===== config.mk =====
export PLATFORM = asap7
export DESIGN_NAME = snow64_lar_element_sequencer
export DESIGN_NICKNAME = d
export VERILOG_FILES = /design/src/rtl/snow64_lar_element_sequencer.sv
export SDC_FILE = /design/constraint.sdc
export NUM_CORES = 1
export LEC_CHECK = 0
export BUFFER_PORTS_ARGS = -buffer_cell BUFx2_ASAP7_75t_R
export CORE_ASPECT_RATIO = 0.8
export CORE_UTILIZATION = 45
export CORNER = TC
export CTS_CLUSTER_DIAMETER = 5
export DETAILED_ROUTE_END_ITERATION = 10
export PLACE_DENSITY = 0.66
export SLEW_MARGIN = 20
export SYNTH_ARGS = -nofsm -noshare
export SYNTH_HDL_FRONTEND = slang
export SYNTH_SLANG_ARGS = --single-unit

===== constraint.sdc =====
# times in ps, capacitances in fF
create_clock -name clk -period 950 [get_ports clk]
set_input_delay 47.5 -clock clk [delete_from_list [all_inputs] [get_ports clk]]
set_output_delay 47.5 -clock clk [all_outputs]
set_load 0.5 [all_outputs]

===== src/rtl/snow64_lar_element_sequencer.sv =====
// -----------------------------------------------------------------------------
// snow64_lar_element_sequencer
//
// Walks a 256-bit LAR line one scalar element at a time and presents each
// element, extended to 64 bits, on a valid/ready output stream. One line is
// held at a time. A new line can be accepted on the same cycle that the last
// element of the current line is consumed, so the output stays continuous.
//
// Ports
//   clk               rising-edge clock
//   rst_n             asynchronous active-low reset
//   flush             synchronous abort of the current line (wins over all)
//   in_valid/in_ready line handshake (in_ready is combinational)
//   in_data           LAR line to iterate
//   in_data_type      0 uint, 1 sint, 2 BFloat16, 3 reserved (acts as uint)
//   in_int_type_size  0/1/2/3 = 8/16/32/64-bit integer elements
//   in_data_offset    starting byte offset (used only with the macro below)
//   out_valid/out_ready element handshake
//   out_data          extracted element, sign- or zero-extended to 64 bits
//   out_data_offset   byte offset of out_data within the line
//   out_last          out_data is the final element of the line
//
// Configuration
//   SNOW64_LAR_ELEMENT_SEQUENCER_START_OFFSET_EN
//     defined   : iteration starts at in_data_offset rounded down to the
//                 element alignment
//     undefined : iteration always starts at byte 0; in_data_offset ignored
// -----------------------------------------------------------------------------
module snow64_lar_element_sequencer (
  input  logic         clk,
  input  logic         rst_n,
  input  logic         flush,
  input  logic         in_valid,
  output logic         in_ready,
  input  logic [255:0] in_data,
  input  logic [1:0]   in_data_type,
  input  logic [1:0]   in_int_type_size,
  input  logic [4:0]   in_data_offset,
  output logic         out_valid,
  input  logic         out_ready,
  output logic [63:0]  out_data,
  output logic [4:0]   out_data_offset,
  output logic         out_last
);

  localparam int unsigned LAR_DATA_W = 256;
  localparam int unsigned SCALAR_W   = 64;
  localparam int unsigned OFFSET_W   = 5;
  localparam int unsigned TYPE_W     = 2;
  localparam int unsigned SIZE_W     = 2;
  localparam int unsigned BYTES_W    = 4;

  localparam logic [TYPE_W-1:0] TYPE_SINT = 2'd1;
  localparam logic [TYPE_W-1:0] TYPE_BF16 = 2'd2;

  typedef enum logic {
    ST_IDLE = 1'b0,
    ST_RUN  = 1'b1
  } state_t;

  // Element width in bytes: BFloat16 is always 2, everything else by size.
  function automatic logic [BYTES_W-1:0] elem_bytes(
    input logic [TYPE_W-1:0] dtype,
    input logic [SIZE_W-1:0] isz
  );
    logic [BYTES_W-1:0] b;
    if (dtype == TYPE_BF16) begin
      b = 4'd2;
    end else begin
      case (isz)
        2'd0:    b = 4'd1;
        2'd1:    b = 4'd2;
        2'd2:    b = 4'd4;
        default: b = 4'd8;
      endcase
    end
    return b;
  endfunction

  // Little-endian element at byte offset off, extended to 64 bits.
  function automatic logic [SCALAR_W-1:0] extract(
    input logic [LAR_DATA_W-1:0] line,
    input logic [OFFSET_W-1:0]   off,
    input logic [TYPE_W-1:0]     dtype,
    input logic [SIZE_W-1:0]     isz
  );
    logic [SCALAR_W-1:0] raw;
    logic                sgn;
    logic [SCALAR_W-1:0] res;
    raw = SCALAR_W'(line >> {off, 3'b000});
    sgn = (dtype == TYPE_SINT);
    if (dtype == TYPE_BF16) begin
      res = {48'b0, raw[15:0]};
    end else begin
      case (isz)
        2'd0:    res = sgn ? {{56{raw[7]}},  raw[7:0]}  : {56'b0, raw[7:0]};
        2'd1:    res = sgn ? {{48{raw[15]}}, raw[15:0]} : {48'b0, raw[15:0]};
        2'd2:    res = sgn ? {{32{raw[31]}}, raw[31:0]} : {32'b0, raw[31:0]};
        default: res = raw;
      endcase
    end
    return res;
  endfunction

  // An element is last when it ends exactly at the line boundary.
  function automatic logic ends_line(
    input logic [OFFSET_W-1:0] off,
    input logic [BYTES_W-1:0]  bytes
  );
    return ((6'(off) + 6'(bytes)) == 6'd32);
  endfunction

  // State and datapath registers.
  state_t                  state_q, state_d;
  logic                    ready_en_q;
  logic [LAR_DATA_W-1:0]   line_q, line_d;
  logic [TYPE_W-1:0]       type_q, type_d;
  logic [SIZE_W-1:0]       isize_q, isize_d;
  logic                    out_valid_d;
  logic [SCALAR_W-1:0]     out_data_d;
  logic [OFFSET_W-1:0]     out_data_offset_d;
  logic                    out_last_d;

  logic [BYTES_W-1:0]      in_bytes;
  logic [BYTES_W-1:0]      cur_bytes;
  logic [OFFSET_W-1:0]     start_off;
  logic [OFFSET_W-1:0]     next_off;
  logic                    accept;
  logic                    advance;

  assign in_bytes  = elem_bytes(in_data_type, in_int_type_size);
  assign cur_bytes = elem_bytes(type_q, isize_q);
  assign next_off  = out_data_offset + OFFSET_W'(cur_bytes);

`ifdef SNOW64_LAR_ELEMENT_SEQUENCER_START_OFFSET_EN
  // Round the requested start down to a multiple of the element size.
  assign start_off = in_data_offset & ~(OFFSET_W'(in_bytes) - 5'd1);
`else
  logic unused_in_data_offset;
  assign unused_in_data_offset = ^in_data_offset;
  assign start_off = '0;
`endif

  // Ready when idle, or when the current line's last element leaves this
  // cycle; held low through reset until the first clock after release.
  assign in_ready = ready_en_q && !flush &&
                    ((state_q == ST_IDLE) || (out_valid && out_ready && out_last));

  assign accept  = in_valid && in_ready;
  assign advance = out_valid && out_ready;

  // Next-state and output logic.
  always_comb begin
    state_d           = state_q;
    line_d            = line_q;
    type_d            = type_q;
    isize_d           = isize_q;
    out_valid_d       = out_valid;
    out_data_d        = out_data;
    out_data_offset_d = out_data_offset;
    out_last_d        = out_last;

    case (state_q)
      ST_IDLE: begin
        if (accept) begin
          state_d           = ST_RUN;
          line_d            = in_data;
          type_d            = in_data_type;
          isize_d           = in_int_type_size;
          out_valid_d       = 1'b1;
          out_data_d        = extract(in_data, start_off, in_data_type, in_int_type_size);
          out_data_offset_d = start_off;
          out_last_d        = ends_line(start_off, in_bytes);
        end
      end
      ST_RUN: begin
        if (advance) begin
          if (out_last) begin
            if (accept) begin
              // Back-to-back line: reload without dropping out_valid.
              line_d            = in_data;
              type_d            = in_data_type;
              isize_d           = in_int_type_size;
              out_data_d        = extract(in_data, start_off, in_data_type, in_int_type_size);
              out_data_offset_d = start_off;
              out_last_d        = ends_line(start_off, in_bytes);
            end else begin
              state_d     = ST_IDLE;
              out_valid_d = 1'b0;
              out_last_d  = 1'b0;
            end
          end else begin
            out_data_d        = extract(line_q, next_off, type_q, isize_q);
            out_data_offset_d = next_off;
            out_last_d        = ends_line(next_off, cur_bytes);
          end
        end
      end
      default: begin
        state_d     = ST_IDLE;
        out_valid_d = 1'b0;
        out_last_d  = 1'b0;
      end
    endcase

    // Abort overrides any handshake or acceptance in the same cycle.
    if (flush) begin
      state_d     = ST_IDLE;
      out_valid_d = 1'b0;
      out_last_d  = 1'b0;
    end
  end

  // State register.
  always_ff @(posedge clk or negedge rst_n) begin
    if (!rst_n) begin
      state_q         <= ST_IDLE;
      ready_en_q      <= 1'b0;
      line_q          <= '0;
      type_q          <= '0;
      isize_q         <= '0;
      out_valid       <= 1'b0;
      out_data        <= '0;
      out_data_offset <= '0;
      out_last        <= 1'b0;
    end else begin
      state_q         <= state_d;
      ready_en_q      <= 1'b1;
      line_q          <= line_d;
      type_q          <= type_d;
      isize_q         <= isize_d;
      out_valid       <= out_valid_d;
      out_data        <= out_data_d;
      out_data_offset <= out_data_offset_d;
      out_last        <= out_last_d;
    end
  end

endmodule


==> run_results.csv, run 1 <==
group,metric,value,unit
outcome,outcome,"finished clean",
routing,m2_length,5410,um
sta,fmax,1180,MHz
sta,relSlewSlack,0.0455,
sta,finClkSkew,12.5,ps
cts,cts_setup_buffers,0,
placement,port_buffers,336,
finish,design_area,550,um^2
routing,drtPass1Iterations,5,
finish,antennaDiodeCount,0,
job,max_cap_viol_count,0,
placement,hpwl,11800,um
finish,drive_gt1_frac,0.363,
routing,wl_per_cell,3.19,um
cts,clockBufferDepth,3,
sta,setup_viol,0,
pwr,worst_ir_drop_vdd,2.94,mV
critical_path,ff2ff_setup_slack,105,ps
yosys,synth_area_per_cell,0.118,um^2
pwr,p_clk_frac,0.167,
cts,clock_latency,109,ps
floorplanning,die_area,0.00112,mm^2
global_routing,grt_overflow,0,
global_routing,grt_use_m2,0.386,
sta,period_minus_slack,845,ps
pwr,netSwitchingPower,0.00186,W
routing,drc,0,
routing,ant_nets,0,
yosys,synth_area,447,um^2
pwr,combPwrFrac,0.642,
finish,fin_nets,5162,
cts,cts-root-buf,"BUFx8",
sta,holdWs,2.76,ps
yosys,yosysWarnings,1,
sta,final_max_slew_viol_count,0,
pwr,power.static_leakage,413,nW
yosys,syn_inst,3777,
sta,rsz0062_at_grt,"no",
hold_path,min_path_type,"in2reg",
critical_path,critPathLaunchType,"register",
finish,syn2layout_area_growth,23.0,%
yosys,ys_ff_latch,333,
global_routing,grt_pass1_wl,23300,um
global_routing,grt_max_degree,154,
cts,cts_tree,"built",
yosys,async_reset_ff_frac,1.00,
routing,route.m4.wl,2850,um
pwr,power_density,7400,mW/mm^2
yosys,seq_area_frac_synth,0.282,
floorplanning,core_area,989,um^2
critical_path,arrival,937,ps
sta,hold_violations,0,
pwr,p_int,0.00221,W
pwr,pwr-share-seq,0.191,
sta,final.setup.tns,0,ps
sta,fin_crit_sh,0.889,
floorplanning,start_util,0.452,
floorplanning,num_rows,104,
cts,holdBufCountCts,718,
placement,dpl_cell_area,471,um^2
routing,finalWirelength,16600,um
yosys,synth_cell_types,45,
finish,fillCellCount,5516,
cts,path_clk_slew,12,ps
cts,cts_made_buffers,54,
critical_path,critical_path_class,"reg2reg",
pwr,sw_frac_of_total,0.456,
critical_path,worstPathRequired,1042,ps
critical_path,cp_max_fo,34,
floorplanning,ioPinCount,342,
yosys,ys.flop_type,"DFFASRHQNx1",
global_routing,grt.busiest_layer,"M2",
sta,tightest_slew,305,ps
floorplanning,fp.dieH,30.2,um
critical_path,setup.worst_path.end_class,"register",
global_routing,grtUsagem4,0.0793,
placement,place_congestion,0.683,
routing,route.vias.total,43900,
routing,dr_wl_m3,7670,um
cts,htreeDepth,2,
global_routing,grt_usage,0.170,
finish,layout_common_cells,"BUFx2 (1060), AO21x1 (737), NAND2x1 (497), TIEHIx1 (334), DFFASRHQNx1 (333)",
global_routing,gr-usage-m3,0.330,
routing,first_iter_violations,1437,
cts,numClockSinks,333,
global_routing,grt_pass1_vias,37500,
routing,vias_per_cell,8.45,
finish,layout_commonest_cell,"BUFx2",
floorplanning,dieWidth,37.2,um
-- cells in the mapped netlist (2+ instances only) --
cell type    instances  area (um^2)
AO32x1              24         2.80
AO31x2               5         1.17
XNOR2x2              5        0.802
OAI21x1             57         6.65
AO211x2             12         2.80
AOI22x1              4        0.583
INVx1              169         7.39
OR4x1               35         3.57
AO22x1              19         2.49
NAND2x1            497         43.5
AOI211x1            40         7.00
OA221x2              2        0.467
OA21x2             111         11.3
BUFx3               21         1.84
NOR2x1             220         19.2
OR5x1                4        0.467
AND5x1               3        0.350
NOR3x1               9         1.44
BUFx6f               7         1.02
OR3x1              160         14.0
AND3x1             309         27.0
OA31x2              14         3.06
AO221x1             55         8.02
AO222x2             16         2.80
NAND3x1              3        0.481
AOI21x1             96         11.2
OR2x2               17         1.49
DFFASRHQNx1        333          126
AOI221x1             6         1.22
AO21x1             738         64.6
BUFx2              358         26.1
AO33x2              15         2.19
OA211x2            197         23.0
AND2x2             167         14.6
OA22x2              10         1.46
XOR2x2               2        0.321
OAI22x1             12         1.75
AND4x1              18         1.84
-- path summary, 6_finish.rpt --
kind / startpoint / endpoint / cells after the start
max: type_q[0] / out_data[56] / 13
min: in_data[48] / line_q[48] / 4
max reg2reg: type_q[0] / out_data[56] / 13
min reg2reg: out_last / out_last / 1
max in group asynchronous: rst_n / out_data[37] / 7
min in group asynchronous: rst_n / line_q[176] / 5
-- layout make-up --
type	count	area, um^2	area share
multi-input combinational	2886	284	0.517
sequential	333	126	0.230
timing repair buffer	1112	85.8	0.156
clock buffer	67	18.5	0.0337
tie	334	14.6	0.0266
tap	261	7.61	0.0138
inverter	170	7.55	0.0137
clock inverter	33	5.32	0.00968
-- registers in the layout (all words and copies together), names as in the netlist --
| name | cells |
|---|---|
| out_last | 1 |
| isize_q | 2 |
| ready_en_q | 1 |
| out_valid | 1 |
| out_data_offset | 5 |
| line_q | 256 |
| type_q | 2 |
| state_q | 1 |
| out_data | 64 |
-- per-layer routing --
metal  vias to the layer above  part of all wire
M1                       15300                 -
M2                       23700              0.33
M3                        4326              0.46
M4                         516              0.17
M5                          21             0.037
M6                           0            0.0011
M7                           -                 0
-- metrics by stage --
step                setup slack [ps]  utilization  std cells  total power (W)
floorplan                        217            -       4110          0.00277
global placement                 140        0.477       4370          0.00317
global route                    89.7        0.556       5196          0.00414
detailed placement               133        0.477       4370          0.00318
CTS                              121        0.554       5188          0.00397
finish                           105        0.556       5196          0.00407
-- power by group through the flow --
stage | sequential, W | clock [W] | combinational [W]
after floorplan | 0.000698 | 0 | 0.00207
after global placement | 0.000777 | 0 | 0.00239
after detailed placement | 0.000776 | 0 | 0.00240
after CTS | 0.000772 | 0.000678 | 0.00252
after global routing | 0.000782 | 0.000698 | 0.00266
final | 0.000777 | 0.000680 | 0.00261
-- worst max-delay path, cell delays in order (launching register included) --
cell and delay (ps):
DFFASRHQNx1 104, AND2x2 43, AO21x1 36, FAx1 125, INVx4 76, AO211x2 84
OR2x2 41, OAI22x1 15, OR3x1 37, AO33x2 46, OA31x2 32, OR3x1 90
OA21x2 48, AO221x1 31
-- cells by family after synthesis --
| logic type | Yosys count | synth area share |
|---|---|---|
| AND/OR/NAND/NOR | 1443 | 0.287 |
| AO/OA/AOI/OAI | 1434 | 0.346 |
| buffers and inverters | 557 | 0.0817 |
| flip-flops | 333 | 0.282 |
| XOR/XNOR | 8 | 0.00290 |
| adder cells (fa/ha/maj) | 1 | 0.000456 |
| other | 1 | 0.0000978 |
Power figures use the tool's default switching activity.
==> run 2, diff against run 1 <==
Settings changed: HOLD_SLACK_MARGIN from default to 12.0, PLACE_DENSITY 0.66 to default, PLACE_DENSITY_LB_ADDON from default to 0.05.
==> run_results.csv, run 2 (same netlist as run 1, synthesis figures left out) <==
group,metric,value,unit
routing,drtPass1Iterations,5,
job,max_cap_viol_count,0,
global_routing,grt_pass1_vias,38400,
finish,design_area,567,um^2
cts,clock_latency,109,ps
floorplanning,core_area,989,um^2
routing,ant_nets,0,
global_routing,grt_max_degree,115,
critical_path,slowest_stage,"FAx1",
finish,top_register,"line_q",
sta,setup_viol,0,
sta,rsz0062_at_grt,"no",
critical_path,critPathLaunchType,"register",
critical_path,reg2reg_to,"out_data[44]",
routing,dr_wl_m3,8800,um
critical_path,critPathMaxStageDelay,101,ps
finish,layout_common_cells,"BUFx2 (1301), AO21x1 (737), NAND2x1 (497), TIEHIx1 (334), DFFASRHQNx1 (333)",
sta,fin_crit_sh,0.933,
pwr,power_density,7290,mW/mm^2
routing,vias_per_cell,8.33,
sta,final.setup.tns,0,ps
critical_path,path_depth,13,
placement,place_congestion,0.678,
cts,numClockSinks,333,
routing,wl_per_cell,3.31,um
pwr,p_total,0.00413,W
hold_path,min_path_type,"in2reg",
critical_path,setup.worst_path.end_class,"register",
routing,first_iter_violations,1336,
critical_path,path_cells,"INVx3 -> AND2x2 -> AO21x1 -> FAx1 -> BUFx10 -> BUFx10 -> AND4x1 -> OR4x1 -> AO32x1 -> OA21x2 -> OR3x1 -> OA21x2 -> AO221x1",
finish,top_regs,"line_q x256, out_data x64, out_data_offset x5",
critical_path,timing.rr.start,"type_q[1]",
floorplanning,num_rows,104,
finish,largest_register_ff_count,256,
cts,holdBufCountCts,896,
finish,drive_gt1_frac,0.392,
finish,antennaDiodeCount,0,
floorplanning,ioPinCount,342,
routing,drc,0,
critical_path,cp_top_family,"simple AND/OR/NAND/NOR gates",
sta,period_minus_slack,886,ps
cts,htreeDepth,2,
sta,finClkSkew,12.9,ps
critical_path,ff2ff_setup_slack,64,ps
critical_path,reg2reg_depth,13,
cts,cts_tree,"built",
cts,cts_setup_buffers,0,
finish,layout_commonest_cell,"BUFx2",
floorplanning,die_area,0.00112,mm^2
routing,finalWirelength,18000,um
placement,dpl_cell_area,471,um^2
sta,tightest_slew,290,ps
routing,m2_length,6180,um
floorplanning,fp.dieH,30.2,um
critical_path,crit_end,"out_data[44]",
finish,fin_nets,5403,
outcome,outcome,"finished clean",
sta,fmax,1130,MHz
global_routing,grt_usage,0.184,
cts,cts_made_buffers,55,
placement,port_buffers,336,
placement,hpwl,12600,um
cts,path_clk_slew,13,ps
floorplanning,dieWidth,37.2,um
global_routing,grt_pass1_wl,24800,um
pwr,worst_ir_drop_vdd,3.15,mV
critical_path,arrival,980,ps
floorplanning,start_util,0.452,
routing,route.m4.wl,2410,um
critical_path,worst-path-buf-inv,3,
cts,clockBufferDepth,3,
global_routing,grt_overflow,0,
sta,hold_violations,0,
critical_path,worstPathRequired,1044,ps
cts,cts-root-buf,"BUFx8",
critical_path,critical_path_class,"reg2reg",
routing,route.vias.total,45300,
sta,final_max_slew_viol_count,0,
pwr,power.static_leakage,429,nW
finish,syn2layout_area_growth,26.7,%
critical_path,cp_max_fo,114,
sta,relSlewSlack,0.0941,
critical_path,critPathLaunch,"type_q[1]",
## run 2: cell count changes in the layout (fill, tap and decap cells not counted), sizes merged
| cell | previous run | this run |
|---|---|---|
| BUF | 1179 | 1419 |
| CKINVDC | 9 | 12 |
| INV | 194 | 191 |
## run 2: area by class of cell
class,count,area [um^2]
fill,5659,422
multi-input combinational,2886,284
sequential,333,126
timing repair buffer,1352,101
clock buffer,67,18.6
tie,334,14.6
tap,261,7.61
inverter,170,7.55
clock inverter,33,6.18
## run 2: through the flow
step,setup slack (ps),utilization,instances,hold WS [ps]
after global routing,82.4,0.573,5436,12.4
after detailed placement,138,0.477,4374,66.1
after CTS,127,0.568,5370,3.08
after floorplan,217,-,4110,26.3
final,64.1,0.573,5436,16.3
after global placement,143,0.477,4374,64.9
## run 2: worst min path at each step
stage                     cells after the start     endpoint          from
after detailed placement                      1     out_last      out_last
after floorplan                               0   isize_q[0]         rst_n
after global routing                          5  line_q[114]  in_data[114]
after global placement                        1     out_last      out_last
final                                         5   line_q[58]   in_data[58]
after CTS                                     5  line_q[176]  in_data[176]
## run 2: power breakdown
group | internal (W) | total [W] | switching (W)
Combinational | 0.00123 | 0.00266 | 0.00143
Sequential | 0.000562 | 0.000779 | 0.000217
Clock | 0.000434 | 0.000691 | 0.000257
## run 2: metal layers
metal,vias up,share of wire,track usage
M1,15800,-,-
M2,25100,0.34,0.416
M7,-,0.00033,0
M4,490,0.13,0.0644
M6,2,0.00045,0
M3,3845,0.49,0.379
M5,14,0.031,0.0347
## run 2: worst register-to-register path, stage by stage, from the launching register on
cell         delay (ps)
DFFASRHQNx1          90
INVx3                40
AND2x2               37
AO21x1               36
FAx1                101
BUFx10               72
BUFx10              126
AND4x1               57
OR4x1                41
AO32x1               45
OA21x2               35
OR3x1                89
OA21x2               71
AO221x1              31
==> run 3, diff against run 2 <==
Settings changed: CORE_UTILIZATION 45 to 55, RECOVER_POWER from default to 100.
==> run_results.csv, run 3 (same netlist as run 1, synthesis figures left out) <==
group,metric,value,unit
outcome,outcome,"complete, but fails checks",
outcome,violations,"max-capacitance violations, max-slew violations",
routing,first_iter_violations,1593,
sta,fmax,1120,MHz
floorplanning,core_area,807,um^2
floorplanning,ioPinCount,342,
sta,fin_crit_sh,0.942,
global_routing,grt_pass1_wl,24200,um
routing,ant_nets,0,
critical_path,arrival,975,ps
finish,design_area,566,um^2
routing,drc,0,
global_routing,grt_use_m2,0.462,
cts,htreeDepth,2,
cts,clockBufferDepth,3,
finish,largest_register_ff_count,256,
cts,path_clk_slew,13,ps
finish,top_regs,"line_q x256, out_data x64, out_data_offset x5",
global_routing,grtUsagem4,0.0975,
sta,setup_viol,0,
placement,hpwl,11600,um
critical_path,cp_max_fo,67,
sta,finClkSkew,13.0,ps
global_routing,grt_max_degree,131,
pwr,worst_ir_drop_vdd,3.30,mV
cts,cts_tree,"built",
finish,layout_commonest_cell,"BUFx2",
critical_path,setup.worst_path.end_class,"register",
routing,vias_per_cell,8.48,
cts,clock_latency,108,ps
cts,cts_made_buffers,55,
finish,final_util,0.701,
hold_path,min_path_type,"in2reg",
finish,top_register,"line_q",
finish,layout_common_cells,"BUFx2 (1283), AO21x1 (737), NAND2x1 (497), TIEHIx1 (334), DFFASRHQNx1 (333)",
routing,finalWirelength,17200,um
global_routing,grt_pass1_vias,39100,
finish,syn2layout_area_growth,26.5,%
finish,multiInputGateArea,284,um^2
sta,tightest_slew,531,ps
sta,relSlewSlack,-0.660,
sta,rsz0062_at_grt,"no",
global_routing,gr-usage-m3,0.432,
sta,worst_slack,55.2,ps
global_routing,grt_usage,0.212,
routing,drtPass1Iterations,5,
routing,route.vias.total,45600,
placement,dp_slack,146,ps
sta,period_minus_slack,895,ps
routing,wl_per_cell,3.20,um
floorplanning,die_area,932,um^2
floorplanning,start_util,0.554,
cts,numClockSinks,333,
finish,fin_nets,5371,
finish,fillCellCount,4353,
finish,seqCellArea,126,um^2
critical_path,worstPathRequired,1030,ps
sta,final.setup.tns,0,ps
pwr,power.static_leakage,429,nW
floorplanning,dieWidth,33.9,um
placement,place_congestion,0.683,
placement,dpl_cell_area,471,um^2
sta,final_max_slew_viol_count,625,
job,max_cap_viol_count,1,
sta,hold_violations,0,
placement,port_buffers,336,
floorplanning,num_rows,94,
critical_path,critical_path_class,"reg2reg",
global_routing,grt.busiest_layer,"M2",
finish,drive_gt1_frac,0.389,
cts,cts-root-buf,"BUFx8",
pwr,p_total,0.00412,W
finish,antennaDiodeCount,0,
pwr,power_density,7290,mW/mm^2
floorplanning,fp.dieH,27.5,um
global_routing,grt_overflow,0,
critical_path,critPathLaunchType,"register",
-- run 3: cell count changes in the layout (fill, tap and decap cells not counted), sizes merged --
cell | before | now
CKINVDC | 12 | 15
BUF | 1419 | 1391
INV | 191 | 187
-- run 3: metrics by stage --
| step | hold slack [ps] | cells |
|---|---|---|
| floorplan | 26.3 | 4110 |
| global placement | 65.2 | 4345 |
| detailed placement | 64.4 | 4346 |
| CTS | 8.19 | 5340 |
| global route | 12.0 | 5382 |
| finish | 14.4 | 5382 |
-- run 3: routing by layer --
metal | wire (um) | share of wire | vias to the layer above
M1 | - | - | 15800
M2 | 5040 | 0.29 | 24300
M3 | 8330 | 0.48 | 5002
M4 | 3200 | 0.19 | 589
M5 | 633 | 0.037 | 14
M6 | 8 | 0.00046 | 0
M7 | 0 | 0 | -
-- run 3: final timing paths --
path,start,endpoint,slack (ps),cells past startpoint
worst max-delay path,type_q[1],out_data[49],55,14
worst min-delay path,in_data[116],line_q[116],14,5
worst max register to register,type_q[1],out_data[49],55,14
worst min register to register,out_last,out_last,64,1
max in group asynchronous,rst_n,line_q[147],698,5
min in group asynchronous,rst_n,out_data[50],77,5
-- run 3: timing repair --
item,in CTS,in global routing
setup buffers,0,0
endpoints found under the hold margin,427,37
hold buffers,891,37
-- run 3: area by class of cell --
class	count	area share
clock inverters	32	0.0121
well taps	236	0.0122
multi-input cells	2886	0.503
repair buffers	1320	0.177
clock buffers	71	0.0343
tie cells	334	0.0258
inverters	170	0.0133
flip-flops and latches	333	0.223
-- run 3: report_power, final --
group / leakage [nW] / switching, W / internal, W
Clock: 35.2 / 0.000265 / 0.000451
Combinational: 338 / 0.00140 / 0.00123
Sequential: 55.8 / 0.000219 / 0.000563
-- run 3: critical path, cell delays in order, from the launching register on --
cell,delay [ps]
DFFASRHQNx1,89
INVx1,70
AND2x2,45
AO21x1,36
FAx1,100
BUFx6f,47
BUFx3,102
BUFx2,75
OR3x1,27
OA211x2,32
NAND2x1,10
OA211x2,39
OR4x1,50
AOI21x1,16
AO221x1,26
